## src/rtl/wb_dbg_master_pkg.sv

```systemverilog
// Shared constants and types for the serial-to-Wishbone debug bridge.
// Command/response bytes, FSM encoding and counter width.
package wb_dbg_master_pkg;

    localparam logic [7:0] CMD_WR   = 8'h57;
    localparam logic [7:0] CMD_RD   = 8'h52;
    localparam logic [7:0] CMD_PING = 8'h50;
    localparam logic [7:0] RSP_OK   = 8'h06;
    localparam logic [7:0] RSP_ERR  = 8'h15;

    localparam int CNT_W = 32;

    typedef enum logic [2:0] {
        S_IDLE,
        S_ADDR,
        S_DATA,
        S_BUS,
        S_TX,
        S_TX_WAIT
    } state_t;

endpackage

```

## src/rtl/wb_dbg_master.sv

```systemverilog
// Serial-to-Wishbone debug bridge: decodes W/R/P byte commands,
// runs single classic bus cycles and serializes the response bytes.
module wb_dbg_master
    import wb_dbg_master_pkg::*;
#(
    parameter int unsigned bus_timeout = 1024,
    parameter int unsigned rx_timeout  = 5000000
) (
    input  logic        clk,
    input  logic        reset,
    input  logic [7:0]  rx_data,
    input  logic        rx_valid,
    output logic        rx_ack,
    output logic [7:0]  tx_data,
    output logic        tx_wr,
    input  logic        tx_busy,
    output logic [31:0] wb_adr_o,
    output logic [31:0] wb_dat_o,
    input  logic [31:0] wb_dat_i,
    output logic [3:0]  wb_sel_o,
    output logic        wb_we_o,
    output logic        wb_cyc_o,
    output logic        wb_stb_o,
    input  logic        wb_ack_i,
    output logic        busy
);

    localparam logic [CNT_W-1:0] BUS_LAST = CNT_W'(bus_timeout - 1);
    localparam logic [CNT_W-1:0] RX_LAST  = CNT_W'(rx_timeout - 1);
    localparam logic [CNT_W-1:0] CNT_ONE  = CNT_W'(1);

    state_t           state;
    logic [1:0]       byte_cnt;
    logic [1:0]       tx_cnt;
    logic             cmd_wr;
    logic             ack_d;
    logic [31:0]      adr_sh;
    logic [31:0]      dat_sh;
    logic [31:0]      tx_sh;
    logic [CNT_W-1:0] rx_cnt;
    logic [CNT_W-1:0] bus_cnt;
    logic             rx_state;
    logic             take;

    // A byte is consumed in the receive states, but never in the cycle
    // right after a consume since rx_valid has not dropped yet.
    assign rx_state = (state == S_IDLE) ||
                      (state == S_ADDR) ||
                      (state == S_DATA);
    assign take     = rx_valid && !ack_d && rx_state && !reset;
    assign rx_ack   = take;
    assign busy     = (state != S_IDLE);

    // Command decode, bus cycle and response serializer in one FSM.
    always_ff @(posedge clk) begin
        if (reset) begin
            state    <= S_IDLE;
            byte_cnt <= 2'd0;
            tx_cnt   <= 2'd0;
            cmd_wr   <= 1'b0;
            ack_d    <= 1'b0;
            adr_sh   <= 32'h0;
            dat_sh   <= 32'h0;
            tx_sh    <= 32'h0;
            rx_cnt   <= '0;
            bus_cnt  <= '0;
            tx_data  <= 8'h0;
            tx_wr    <= 1'b0;
            wb_adr_o <= 32'h0;
            wb_dat_o <= 32'h0;
            wb_sel_o <= 4'h0;
            wb_we_o  <= 1'b0;
            wb_cyc_o <= 1'b0;
            wb_stb_o <= 1'b0;
        end else begin
            ack_d <= take;
            tx_wr <= 1'b0;
            unique case (state)
                S_IDLE: begin
                    if (take) begin
                        byte_cnt <= 2'd0;
                        rx_cnt   <= '0;
                        case (rx_data)
                            CMD_WR: begin
                                cmd_wr <= 1'b1;
                                state  <= S_ADDR;
                            end
                            CMD_RD: begin
                                cmd_wr <= 1'b0;
                                state  <= S_ADDR;
                            end
                            CMD_PING: begin
                                tx_sh  <= {RSP_OK, 24'h0};
                                tx_cnt <= 2'd0;
                                state  <= S_TX;
                            end
                            default: ;
                        endcase
                    end
                end
                S_ADDR: begin
                    if (take) begin
                        adr_sh   <= {adr_sh[23:0], rx_data};
                        byte_cnt <= byte_cnt + 2'd1;
                        rx_cnt   <= '0;
                        if (byte_cnt == 2'd3) begin
                            if (cmd_wr) begin
                                state <= S_DATA;
                            end else begin
                                wb_adr_o <= {adr_sh[23:0], rx_data};
                                wb_we_o  <= 1'b0;
                                wb_sel_o <= 4'hF;
                                wb_cyc_o <= 1'b1;
                                wb_stb_o <= 1'b1;
                                bus_cnt  <= '0;
                                state    <= S_BUS;
                            end
                        end
                    end else if (rx_cnt == RX_LAST) begin
                        state <= S_IDLE;
                    end else begin
                        rx_cnt <= rx_cnt + CNT_ONE;
                    end
                end
                S_DATA: begin
                    if (take) begin
                        dat_sh   <= {dat_sh[23:0], rx_data};
                        byte_cnt <= byte_cnt + 2'd1;
                        rx_cnt   <= '0;
                        if (byte_cnt == 2'd3) begin
                            wb_adr_o <= adr_sh;
                            wb_dat_o <= {dat_sh[23:0], rx_data};
                            wb_we_o  <= 1'b1;
                            wb_sel_o <= 4'hF;
                            wb_cyc_o <= 1'b1;
                            wb_stb_o <= 1'b1;
                            bus_cnt  <= '0;
                            state    <= S_BUS;
                        end
                    end else if (rx_cnt == RX_LAST) begin
                        state <= S_IDLE;
                    end else begin
                        rx_cnt <= rx_cnt + CNT_ONE;
                    end
                end
                S_BUS: begin
                    if (wb_ack_i || bus_cnt == BUS_LAST) begin
                        wb_cyc_o <= 1'b0;
                        wb_stb_o <= 1'b0;
                        wb_we_o  <= 1'b0;
                        wb_sel_o <= 4'h0;
                        state    <= S_TX;
                        if (wb_ack_i && !wb_we_o) begin
                            tx_sh  <= wb_dat_i;
                            tx_cnt <= 2'd3;
                        end else if (wb_ack_i) begin
                            tx_sh  <= {RSP_OK, 24'h0};
                            tx_cnt <= 2'd0;
                        end else begin
                            tx_sh  <= {RSP_ERR, 24'h0};
                            tx_cnt <= 2'd0;
                        end
                    end else begin
                        bus_cnt <= bus_cnt + CNT_ONE;
                    end
                end
                S_TX: begin
                    if (!tx_busy) begin
                        tx_data <= tx_sh[31:24];
                        tx_sh   <= {tx_sh[23:0], 8'h0};
                        tx_wr   <= 1'b1;
                        state   <= S_TX_WAIT;
                    end
                end
                S_TX_WAIT: begin
                    if (tx_cnt == 2'd0) begin
                        state <= S_IDLE;
                    end else begin
                        tx_cnt <= tx_cnt - 2'd1;
                        state  <= S_TX;
                    end
                end
                default: state <= S_IDLE;
            endcase
        end
    end

endmodule

```

## config.mk

```make
export PLATFORM = asap7
export DESIGN_NAME = wb_dbg_master
export DESIGN_NICKNAME = d
export VERILOG_FILES = /design/src/rtl/wb_dbg_master_pkg.sv /design/src/rtl/wb_dbg_master.sv
export SDC_FILE = /design/constraint.sdc
export NUM_CORES = 1
export LEC_CHECK = 0
export ABC_AREA = 1
export BUFFER_PORTS_ARGS = -buffer_cell BUFx4_ASAP7_75t_R
export CORE_MARGIN = 1.2
export CORE_UTILIZATION = 65
export CORNER = TC
export CTS_CLUSTER_SIZE = 14
export DETAILED_ROUTE_END_ITERATION = 8
export PLACE_DENSITY = 0.87
export SLEW_MARGIN = 40
export SYNTH_ARGS = -nofsm -noshare
export SYNTH_HDL_FRONTEND = slang
export SYNTH_SLANG_ARGS = --single-unit
```

## constraint.sdc

```tcl
# times in ps, capacitances in fF
create_clock -name clk -period 570 [get_ports clk]
set_input_delay 57 -clock clk [delete_from_list [all_inputs] [get_ports clk]]
set_output_delay 57 -clock clk [all_outputs]
set_load 2 [all_outputs]
```

# Word level (Yosys, flattened, before mapping)
# Index checks and enable logic that the tools add are counted.
# word_totals
register_bits,240
input_bits,45
elab_cells,150
# classes
n_reduce_logical,35
bitwise,2
n_eq_ne,27
addsub,4
mux,65
# op_table
operator,n
two-way mux 32 bit,19
case mux 32 bit (3 select lines),2
case mux 32 bit (2 select lines),2
"adder 32 x 1 -> 32 bit, second input constant",2
"== test 32 x 10 -> 1 bit, second input constant",1
"== test 32 x 23 -> 1 bit, second input constant",1
two-way mux 29 bit,1
two-way mux 3 bit,9
"== test 8 x 7 -> 1 bit, second input constant",3
two-way mux 4 bit,6
case mux 3 bit (6 select lines),1
"!= test 2 bit, second input constant",8
two-way mux 2 bit,7
AND reduction 7 bit,2
case mux 4 bit (3 select lines),1
AND reduction 3 bit,4
AND reduction 6 bit,2
nonzero test 3 bit,4
two-way mux 1 bit,11
AND reduction 5 bit,2
"!= test 3 x 2 -> 1 bit, second input constant",3
"!= test 2 x 1 -> 1 bit, second input constant",4
"== test 3 x 2 -> 1 bit, second input constant",2
"== test 3 bit, second input constant",2
other kinds (19),34

# Depth between registers and ports, before layout
# Gate-level depths: netlist (run 1).
# logic_depth
word_depth,7
ltp_mapped,12

# Worst setup path after synthesis (run 1)
# No wires, ideal clock.
# synth_path
path_kind,reg2reg
from,register state[0]
to,register bus_cnt[15]
slack_ps,246.4
n_path_buf,2
stages_incl_launch_ff,12
period_less_slack_ps,323.6
t_arrival_ps,302.2
t_required_ps,548.5
setup_ps,21.5
path_cell_list,DFFHQNx1 > INVx3 > NAND3x2 > INVx2 > NOR2x1 > NOR2x1 > AND2x2 > BUFx6f > AOI21x1 > BUFx3 > NAND2x1 > AOI21x1
# synth_between
elab_chain_len,7
elab_cells_between_ends,17
classes_between,eq/ne (9); mux (1); reduce/logical (7)
# synth_rtl
item,line_no,rtl
start: declaration,wb_dbg_master.sv:32,state_t state;
start signal: assignment,wb_dbg_master.sv:57,state <= S_IDLE;
start signal: assignment,wb_dbg_master.sv:86,state <= S_ADDR;
start signal: assignment,wb_dbg_master.sv:90,state <= S_ADDR;
== test 3 x 1 -> 1 bit / logical NOT 3 bit (equally long branches),"wb_dbg_master.sv:48, wb_dbg_master.sv:78, wb_dbg_master.sv:47",
logical OR 1 bit,wb_dbg_master.sv:47,assign rx_state = (state == S_IDLE) ||
logical OR 1 bit,wb_dbg_master.sv:48,(state == S_ADDR) ||
logical AND 1 bit (2 in a row),wb_dbg_master.sv:50,assign take = rx_valid && !ack_d && rx_state && !reset;
!= test 2 bit (no line),n/a,
AND reduction 7 bit (no line),n/a,
end signal: assignment,wb_dbg_master.sv:164,bus_cnt <= bus_cnt + CNT_ONE;
end: declaration,wb_dbg_master.sv:41,logic [CNT_W-1:0] bus_cnt;
# Parallel ways exist; a longest one is shown, timed or not.
# A chain may end at the register's enable or synchronous reset.

# Final worst setup path (run 1)
# layout_path
from,register state[2]
to,register tx_sh[31]
# layout_between
elab_chain_len,7
elab_cells_between_ends,16
classes_between,eq/ne (8); mux (1); reduce/logical (7)
# layout_rtl
item,line_no,rtl
== test 3 x 1 -> 1 bit / logical NOT 3 bit (equally long branches),"wb_dbg_master.sv:48, wb_dbg_master.sv:47, wb_dbg_master.sv:78",
logical OR 1 bit,wb_dbg_master.sv:47,
logical OR 1 bit,wb_dbg_master.sv:48,
logical AND 1 bit (2 in a row),wb_dbg_master.sv:50,
!= test 2 bit (no line),n/a,
AND reduction 5 bit (no line),n/a,
end signal: assignment,wb_dbg_master.sv:93,"tx_sh <= {RSP_OK, 24'h0};"
end signal: assignment,wb_dbg_master.sv:154,tx_sh <= wb_dat_i;
end signal: assignment,wb_dbg_master.sv:157,"tx_sh <= {RSP_OK, 24'h0};"
end: declaration,wb_dbg_master.sv:39,logic [31:0] tx_sh;
# Parallel ways exist; a longest one is shown, timed or not.

==> results of run 1 <==
## critical path, stage by stage, from the launching register on
cell and delay (ps):
DFFHQNx1 78, INVx2 25, NOR2x2 21, NAND2x1 15, INVx1 85, NAND2x1 20, AO21x2 52, INVx8 37
NOR2x2 24, BUFx6f 40, NAND2x1 29, AOI21x1 12
## where the power goes
| group | internal [mW] | switching (mW) | total (mW) |
|---|---|---|---|
| Sequential | 0.493 | 0.000753 | 0.494 |
| Combinational | 0.0218 | 0.0313 | 0.0533 |
| Clock | 0.214 | 0.172 | 0.386 |
## placed cells by master (no fill, tap or decap), types with 2 or more instances in the layout
cell,instances
AND2x2,26
AND3x1,28
AO21x1,101
AO32x1,22
AOI211x1,2
AOI21x1,166
BUFx16f,4
BUFx2,29
BUFx24,2
BUFx3,11
BUFx4,129
BUFx4f,9
BUFx6f,5
BUFx8,25
DFFHQNx1,236
INVx1,227
INVx2,9
INVx3,4
NAND2x1,271
NAND2x2,21
NAND3x1,25
NOR2x1,172
NOR2x2,7
NOR3x1,7
OA211x2,33
OA21x2,108
OAI21x1,69
OR2x2,16
OR3x1,12
OR4x1,3
XNOR2x2,2
XOR2x2,6
## metrics by stage
stage | total power, mW | worst slack, ps | util, % | std cells | area (um^2)
after floorplan | 0.5461 | 246.4 | - | 1680 | 199.6
after CTS | 0.9324 | 107.0 | 72.36 | 1913 | 218.1
after detailed placement | 0.5587 | 52.39 | 69.72 | 1850 | 210.1
final | 0.9326 | 84.15 | 72.90 | 1921 | 219.7
after global placement | 0.5571 | 56.96 | 69.37 | 1845 | 209.1
after global routing | 0.9526 | 81.07 | 72.90 | 1921 | 219.7
## logic make-up (layout without fill, tap and decap cells)
group	Yosys count	after routing	synth area share, %
buffers and inverters	343	456	9.685
AND/OR/NAND/NOR	591	591	28.08
flip-flops	236	236	34.48
XOR/XNOR	8	8	0.6428
AO/OA/AOI/OAI	502	502	27.12
## state kept, by name (all words and copies together) (netlist names)
signal    flops
adr_sh       32
bus_cnt      32
rx_cnt       32
tx_sh        32
wb_adr_o     32
wb_dat_o     32
dat_sh       24
tx_data       8
state         3
byte_cnt      2
tx_cnt        2
ack_d         1
cmd_wr        1
tx_wr         1
wb_sel_o      1
wb_we_o       1
## repair_timing
action | in CTS | in global routing
hold endpoints to repair | 28 | 4
setup buffers | 0 | 0
hold buffers | 17 | 4
gates resized for setup | 0 | 0
## worst min path at each step
stage               slack, ps    endpoint         from  depth (start not counted)
floorplan                  51  adr_sh[31]   adr_sh[31]                          1
global placement           52  adr_sh[27]   adr_sh[27]                          1
detailed placement         53  adr_sh[27]   adr_sh[27]                          1
CTS                       0.2    tx_sh[5]  wb_dat_i[5]                          4
global route              0.5    tx_sh[6]  wb_dat_i[6]                          4
finish                      6    tx_sh[4]  wb_dat_i[4]                          4
## per-layer routing
layer	vias up	part of all wire [%]	global-route usage, %
M3	713	50	23.67
M5	2	2.8	1.995
M7	-	0	0
M6	0	0	0
M1	5567	-	-
M2	7422	38	26.52
M4	116	9.8	2.192
## final cells by class
type / count / area (um^2)
inverters: 240 / 10.82
clock inverters: 1 / 0.07290
repair buffers: 170 / 18.18
multi-input cells: 1101 / 111.5
flip-flops and latches: 236 / 68.82
clock buffers: 45 / 6.634
well taps: 128 / 3.732
fillers: 1520 / 81.68
==> tab_implementation.tex, run 1 <==
\begin{tabular}{lr}
\hline
Metric & Value \\
\hline
\multicolumn{2}{l}{\textbf{Floorplan}} \\
Initial standard-cell utilization of the core & 66.23\% \\
Die outline width & about 20 um \\
Number of cell rows & 64 \\
Core Box Area & 301.4 um\^{}2 \\
Floorplan die height & 19.92 um \\
Ports & 127 \\
DIE AREA & 397.0 um\^{}2 \\
\multicolumn{2}{l}{\textbf{Setup path}} \\
Reg-to-reg endpoint & tx\_sh[31] \\
Logic depth of the worst register-to-register path & 11 \\
Worst-path fanout max & 34 \\
Arrival time of data at the critical path endpoint & 580 ps \\
Last element of the critical path & tx\_sh[31] \\
Required time of the critical path & 664 ps \\
Type of the setup path with the least slack & flop to flop \\
Launch point of the worst path & state[2] \\
Critical Path Sink Type & flop \\
Slack of the worst reg-to-reg path & 84 ps \\
CP Launch Type & flop \\
Launching point of the worst reg2reg path & state[2] \\
\multicolumn{2}{l}{\textbf{Synth}} \\
List of most frequent post-synthesis cells & NAND2x1 (271), DFFHQNx1 (236), INVx1 (227), NOR2x1 (172), AOI21x1 (166) \\
Area contributors post-synth & DFFHQNx1 (34\%), NAND2x1 (12\%), AOI21x1 (9.7\%), NOR2x1 (7.5\%), OA21x2 (5.5\%) \\
Count of mapped cells out of synthesis & about 1.7k \\
Sequential cell area fraction in the yosys report & 34.48\% \\
Most common cell in the netlist & NAND2x1 \\
Yosys top cell by area & DFFHQNx1 \\
FF+latch count, synth & 236 \\
Synthesized area & between 150 and 200 um\^{}2 \\
Count of cell types in the netlist & 34 \\
Synthesized Nets & 1,725 \\
Average cell area after synthesis & 0.1188 um\^{}2 \\
Most common flop cell mapped by yosys & DFFHQNx1 \\
Async S/R FF share, synth & 0\% \\
Share of Yosys cell area claimed by the top area cell type & 34.48\% \\
Synthesis Warnings & 1 \\
\multicolumn{2}{l}{\textbf{Route}} \\
Post-route M2 wirelength & 1404 um \\
Detailed Route WL & 3740 um \\
M3 routed WL & 1860 um \\
Starting DRT DRC Count & about 350 \\
M4 wire len & 367 um \\
Count of nets left with antenna violations after detail routing & 0 \\
Vias post-DR & 13.82k \\
Post-detailed-route wirelength per cell & 1.947 um \\
Via/cell ratio & 7.194 \\
1st-pass router iterations & 6 \\
Remaining design rule violation count & 0 \\
\multicolumn{2}{l}{\textbf{Clocking}} \\
CTS tree & built \\
Clock root buffer & BUFx4 \\
Clk pin slew, worst setup/hold paths & 16 ps \\
Clock insertion delay at the later pin of the skew report & approximately 100 ps \\
CTS Buf Count & 28 \\
Number of buffers on the longest clock path & 3 \\
CTS H-Tree Depth & 1 \\
Count of clock tree sinks & 236 \\
\multicolumn{2}{l}{\textbf{Global routing}} \\
Maximum number of pins on one net before global-route repair & 76 \\
First-pass GRT wire length & approximately 6000 um \\
Via count of the first global-routing pass & approximately 13k \\
Overflow after GRT & 0 \\
Tot GR Track Use & 11.27\% \\
\multicolumn{2}{l}{\textbf{Power}} \\
Maximum vdd ir drop & 2.041 mV \\
Standby leakage power & 214.5 nW \\
Cell area power density & 4244 mW/mm\^{}2 \\
\multicolumn{2}{l}{\textbf{Finish}} \\
Number of nets in the finished design & 1,822 \\
Diodes inserted & 0 \\
Synth-to-Final Area Change & 10.07\% \\
Fraction of final layout cells with drive strength greater than 1 & 25.15\% \\
\multicolumn{2}{l}{\textbf{Timing}} \\
WHS & between 5 and 6 ps \\
Final count of hold timing violations & 0 \\
Slew Limit Headroom & just over 40\% \\
Final setup violating endpoints & 0 \\
Minimum clock period & around 500 ps \\
Largest clock skew in the final design & 8.022 ps \\
Fin. max-slew vios & 0 \\
Setup repair after global routing missed its margin & no \\
Period utilisation layout & 85.24\% \\
Sum Neg Setup Slack & 0 ps \\
Fmax achieved & slightly above 2000 MHz \\
Actual transition at the worst max-transition pin & around 190 ps \\
\multicolumn{2}{l}{\textbf{Min path}} \\
Type of the tightest min-delay check & input port to flop \\
\multicolumn{2}{l}{\textbf{Outcome}} \\
Run status & complete, no violations \\
\multicolumn{2}{l}{\textbf{Place}} \\
Final HPWL DP & 2646 um \\
Count of port buffers added during placement & 126 \\
GP Congestion & 0.5607 \\
\multicolumn{2}{l}{\textbf{Flow run}} \\
Number of max-capacitance violations reported & 0 \\
\hline
\end{tabular}
No activity file was read; power rests on OpenSTA's default activity.
==> run 2, diff against run 1 <==
- CORE_ASPECT_RATIO: not set -> 0.75
==> run 2 against run 1 <==
Compared with the run above:
- sequential share of layout area is essentially flat
- register-to-register slack gained 22 ps
- first-iteration DRC count grew 22%
- count of clock-buffer cells in the layout shrank 2
- critical path type unchanged
- largest cell class unchanged
- largest power group unchanged
==> tab_implementation.tex, run 2 (same netlist as run 1, synthesis figures left out) <==
\begin{tabular}{lr}
\hline
Metric & Value \\
\hline
\multicolumn{2}{l}{\textbf{Outcome}} \\
Run status & complete, no violations (unchanged) \\
\multicolumn{2}{l}{\textbf{Setup path}} \\
Buffering stage count on the worst path with inverters included & 5 (was 4) \\
CP max stage cell & DFFHQNx1 (was INVx1) \\
Arrival time of data at the critical path endpoint & 551 ps (was 580 ps) \\
Critical Path Sink Type & flop (unchanged) \\
Required time of the critical path & 657 ps (was 664 ps) \\
Longest individual stage delay on the worst path & 78 ps (was 85 ps) \\
Type of the setup path with the least slack & flop to flop (unchanged) \\
Cell breakdown of the critical path & INVx2 -> NOR2x2 -> NAND2x1 -> INVx1 -> NAND2x1 -> AO21x2 -> INVx8 -> NOR2x2 -> BUFx6f -> BUFx6f -> NAND2x2 -> AOI21x1 (was INVx2 -> NOR2x2 -> NAND2x1 -> INVx1 -> NAND2x1 -> AO21x2 -> INVx8 -> NOR2x2 -> BUFx6f -> NAND2x1 -> AOI21x1) \\
Worst-path fanout max & 34 (unchanged) \\
CP Launch Type & flop (unchanged) \\
Critical path's top delay family & buffers and inverters (unchanged) \\
\multicolumn{2}{l}{\textbf{Route}} \\
Post-detailed-route wirelength per cell & 2.035 um (was 1.947 um) \\
Count of nets left with antenna violations after detail routing & 0 (unchanged) \\
Detailed Route WL & 3889 um (was 3740 um) \\
Via/cell ratio & 7.406 (was 7.194) \\
Post-route M2 wirelength & 1553 um (was 1404 um) \\
M4 wire len & 478 um (was 367 um) \\
M3 routed WL & 1776 um (was 1860 um) \\
Starting DRT DRC Count & 425 (was 348) \\
1st-pass router iterations & 4 (was 6) \\
Vias post-DR & 14.15k (was 13.82k) \\
Remaining design rule violation count & 0 (unchanged) \\
\multicolumn{2}{l}{\textbf{Finish}} \\
Fraction of final layout cells with drive strength greater than 1 & 25.49\% (was 25.15\%) \\
Diodes inserted & 0 (unchanged) \\
Final Instance Count excl. Fillers & 1,911 (was 1,921) \\
Synth-to-Final Area Change & 10.25\% (was 10.07\%) \\
Commonest cells after routing, fill and taps aside & NAND2x1 (271), DFFHQNx1 (236), INVx1 (227) (unchanged) \\
Most common cell after layout, fill and taps aside & NAND2x1 (unchanged) \\
Cell area after layout & 220.1 um\^{}2 (was 219.7 um\^{}2) \\
Number of nets in the finished design & 1,829 (was 1,822) \\
\multicolumn{2}{l}{\textbf{Place}} \\
Placed cell count & 1,834 (was 1,850) \\
Pre-CTS setup slack & 62.28 ps (was 52.39 ps) \\
Count of port buffers added during placement & 126 (unchanged) \\
Final HPWL DP & 2795 um (was 2646 um) \\
GP Congestion & 0.5677 (was 0.5607) \\
Area after DPL & 210.5 um\^{}2 (was 210.1 um\^{}2) \\
\multicolumn{2}{l}{\textbf{Power}} \\
Cell area power density & 4163 mW/mm\^{}2 (was 4244 mW/mm\^{}2) \\
Maximum vdd ir drop & 2.392 mV (was 2.041 mV) \\
Standby leakage power & 216.8 nW (was 214.5 nW) \\
\multicolumn{2}{l}{\textbf{Floorplan}} \\
Floorplan die height & 17.58 um (was 19.92 um) \\
DIE AREA & 397.8 um\^{}2 (was 397.0 um\^{}2) \\
Ports & 127 (unchanged) \\
Number of cell rows & 55 (was 64) \\
Initial standard-cell utilization of the core & 66.74\% (was 66.23\%) \\
Core Box Area & 299.1 um\^{}2 (was 301.4 um\^{}2) \\
Die outline width & 22.64 um (was 19.92 um) \\
\multicolumn{2}{l}{\textbf{Clocking}} \\
CTS Buf Count & 27 (was 28) \\
Post-CTS setup repair buffer count & 0 (unchanged) \\
CTS H-Tree Depth & 1 (unchanged) \\
CTS tree & built (unchanged) \\
Clk pin slew, worst setup/hold paths & 16 ps (about the same) \\
Number of buffers on the longest clock path & 3 (unchanged) \\
Clock root buffer & BUFx4 (unchanged) \\
Clock insertion delay at the later pin of the skew report & 103 ps (was 102 ps) \\
Hold bufs inserted after CTS & 17 (unchanged) \\
Count of clock tree sinks & 236 (unchanged) \\
Post-cts resize count & 0 (unchanged) \\
\multicolumn{2}{l}{\textbf{Timing}} \\
Final setup violating endpoints & 0 (unchanged) \\
Sum Neg Setup Slack & 0 ps (unchanged) \\
PnR worst setup slack & 106.1 ps (was 84.15 ps) \\
WHS & 8.513 ps (was 5.571 ps) \\
Minimum clock period & 463.9 ps (was 485.8 ps) \\
Fmax achieved & 2155 MHz (was 2058 MHz) \\
Slew Limit Headroom & 42.75\% (was 41.34\%) \\
Largest clock skew in the final design & 8.470 ps (was 8.022 ps) \\
Period utilisation layout & 81.39\% (was 85.24\%) \\
Final count of hold timing violations & 0 (unchanged) \\
Fin. max-slew vios & 0 (unchanged) \\
Actual transition at the worst max-transition pin & 183.2 ps (was 187.7 ps) \\
Setup repair after global routing missed its margin & no (unchanged) \\
\multicolumn{2}{l}{\textbf{Flow run}} \\
Number of max-capacitance violations reported & 0 (unchanged) \\
\multicolumn{2}{l}{\textbf{Global routing}} \\
Maximum number of pins on one net before global-route repair & 65 (was 76) \\
First-pass GRT wire length & 6198 um (was 6015 um) \\
Tot GR Track Use & 11.62\% (was 11.27\%) \\
Overflow after GRT & 0 (unchanged) \\
Via count of the first global-routing pass & 12.69k (was 12.67k) \\
\multicolumn{2}{l}{\textbf{Min path}} \\
Type of the tightest min-delay check & input port to flop (unchanged) \\
\hline
\end{tabular}
[run 2: cell count changes in the layout (fill, tap and decap cells not counted), sizes merged]
cell | previous run | this run
INV | 241 | 243
BUF | 215 | 221
[run 2: layout make-up]
| class | instances | area [um^2] |
|---|---|---|
| clock buffers | 43 | 6.065 |
| clock inverters | 3 | 0.2624 |
| fillers | 1508 | 79.04 |
| inverters | 240 | 10.82 |
| multi-input cells | 1101 | 111.5 |
| flip-flops and latches | 236 | 68.82 |
| well taps | 110 | 3.208 |
| repair buffers | 178 | 19.44 |
[run 2: through the flow]
stage	util, %	power, mW
2_1_floorplan	-	0.5461
3_3_place_gp	69.60	0.5574
3_5_place_dp	70.37	0.5613
4_1_cts	72.90	0.9164
5_1_grt	73.58	0.9358
6_report	73.58	0.9161
[run 2: final timing paths]
path | from | endpoint | slack [ps] | cells after the start
min | rx_data[6] | adr_sh[6] | 9 | 3
min reg2reg | adr_sh[25] | adr_sh[25] | 52 | 1
max | state[2] | tx_sh[14] | 106 | 12
max reg2reg | state[2] | tx_sh[14] | 106 | 12
[run 2: power breakdown]
group | internal [mW] | total [mW] | leakage [nW] | switching [mW]
logic | 0.0228 | 0.0549 | 157 | 0.0319
clock network | 0.195 | 0.368 | 8.13 | 0.173
registers | 0.493 | 0.493 | 51.6 | 0.000741
[run 2: worst reg2reg max path: cells and delay by family (launching register included)]
kind                   cells  stage delay, ps
AO/OA/AOI/OAI              2              58
buffers and inverters      5             179
flip-flops                 1              78
AND/OR/NAND/NOR            5             135
[run 2: routing by layer]
metal	part of all wire [%]	GRT usage [%]
M7	0	0
M6	0	0
M5	2.1	1.737
M4	12	3.017
M3	46	21.81
M2	40	30.12
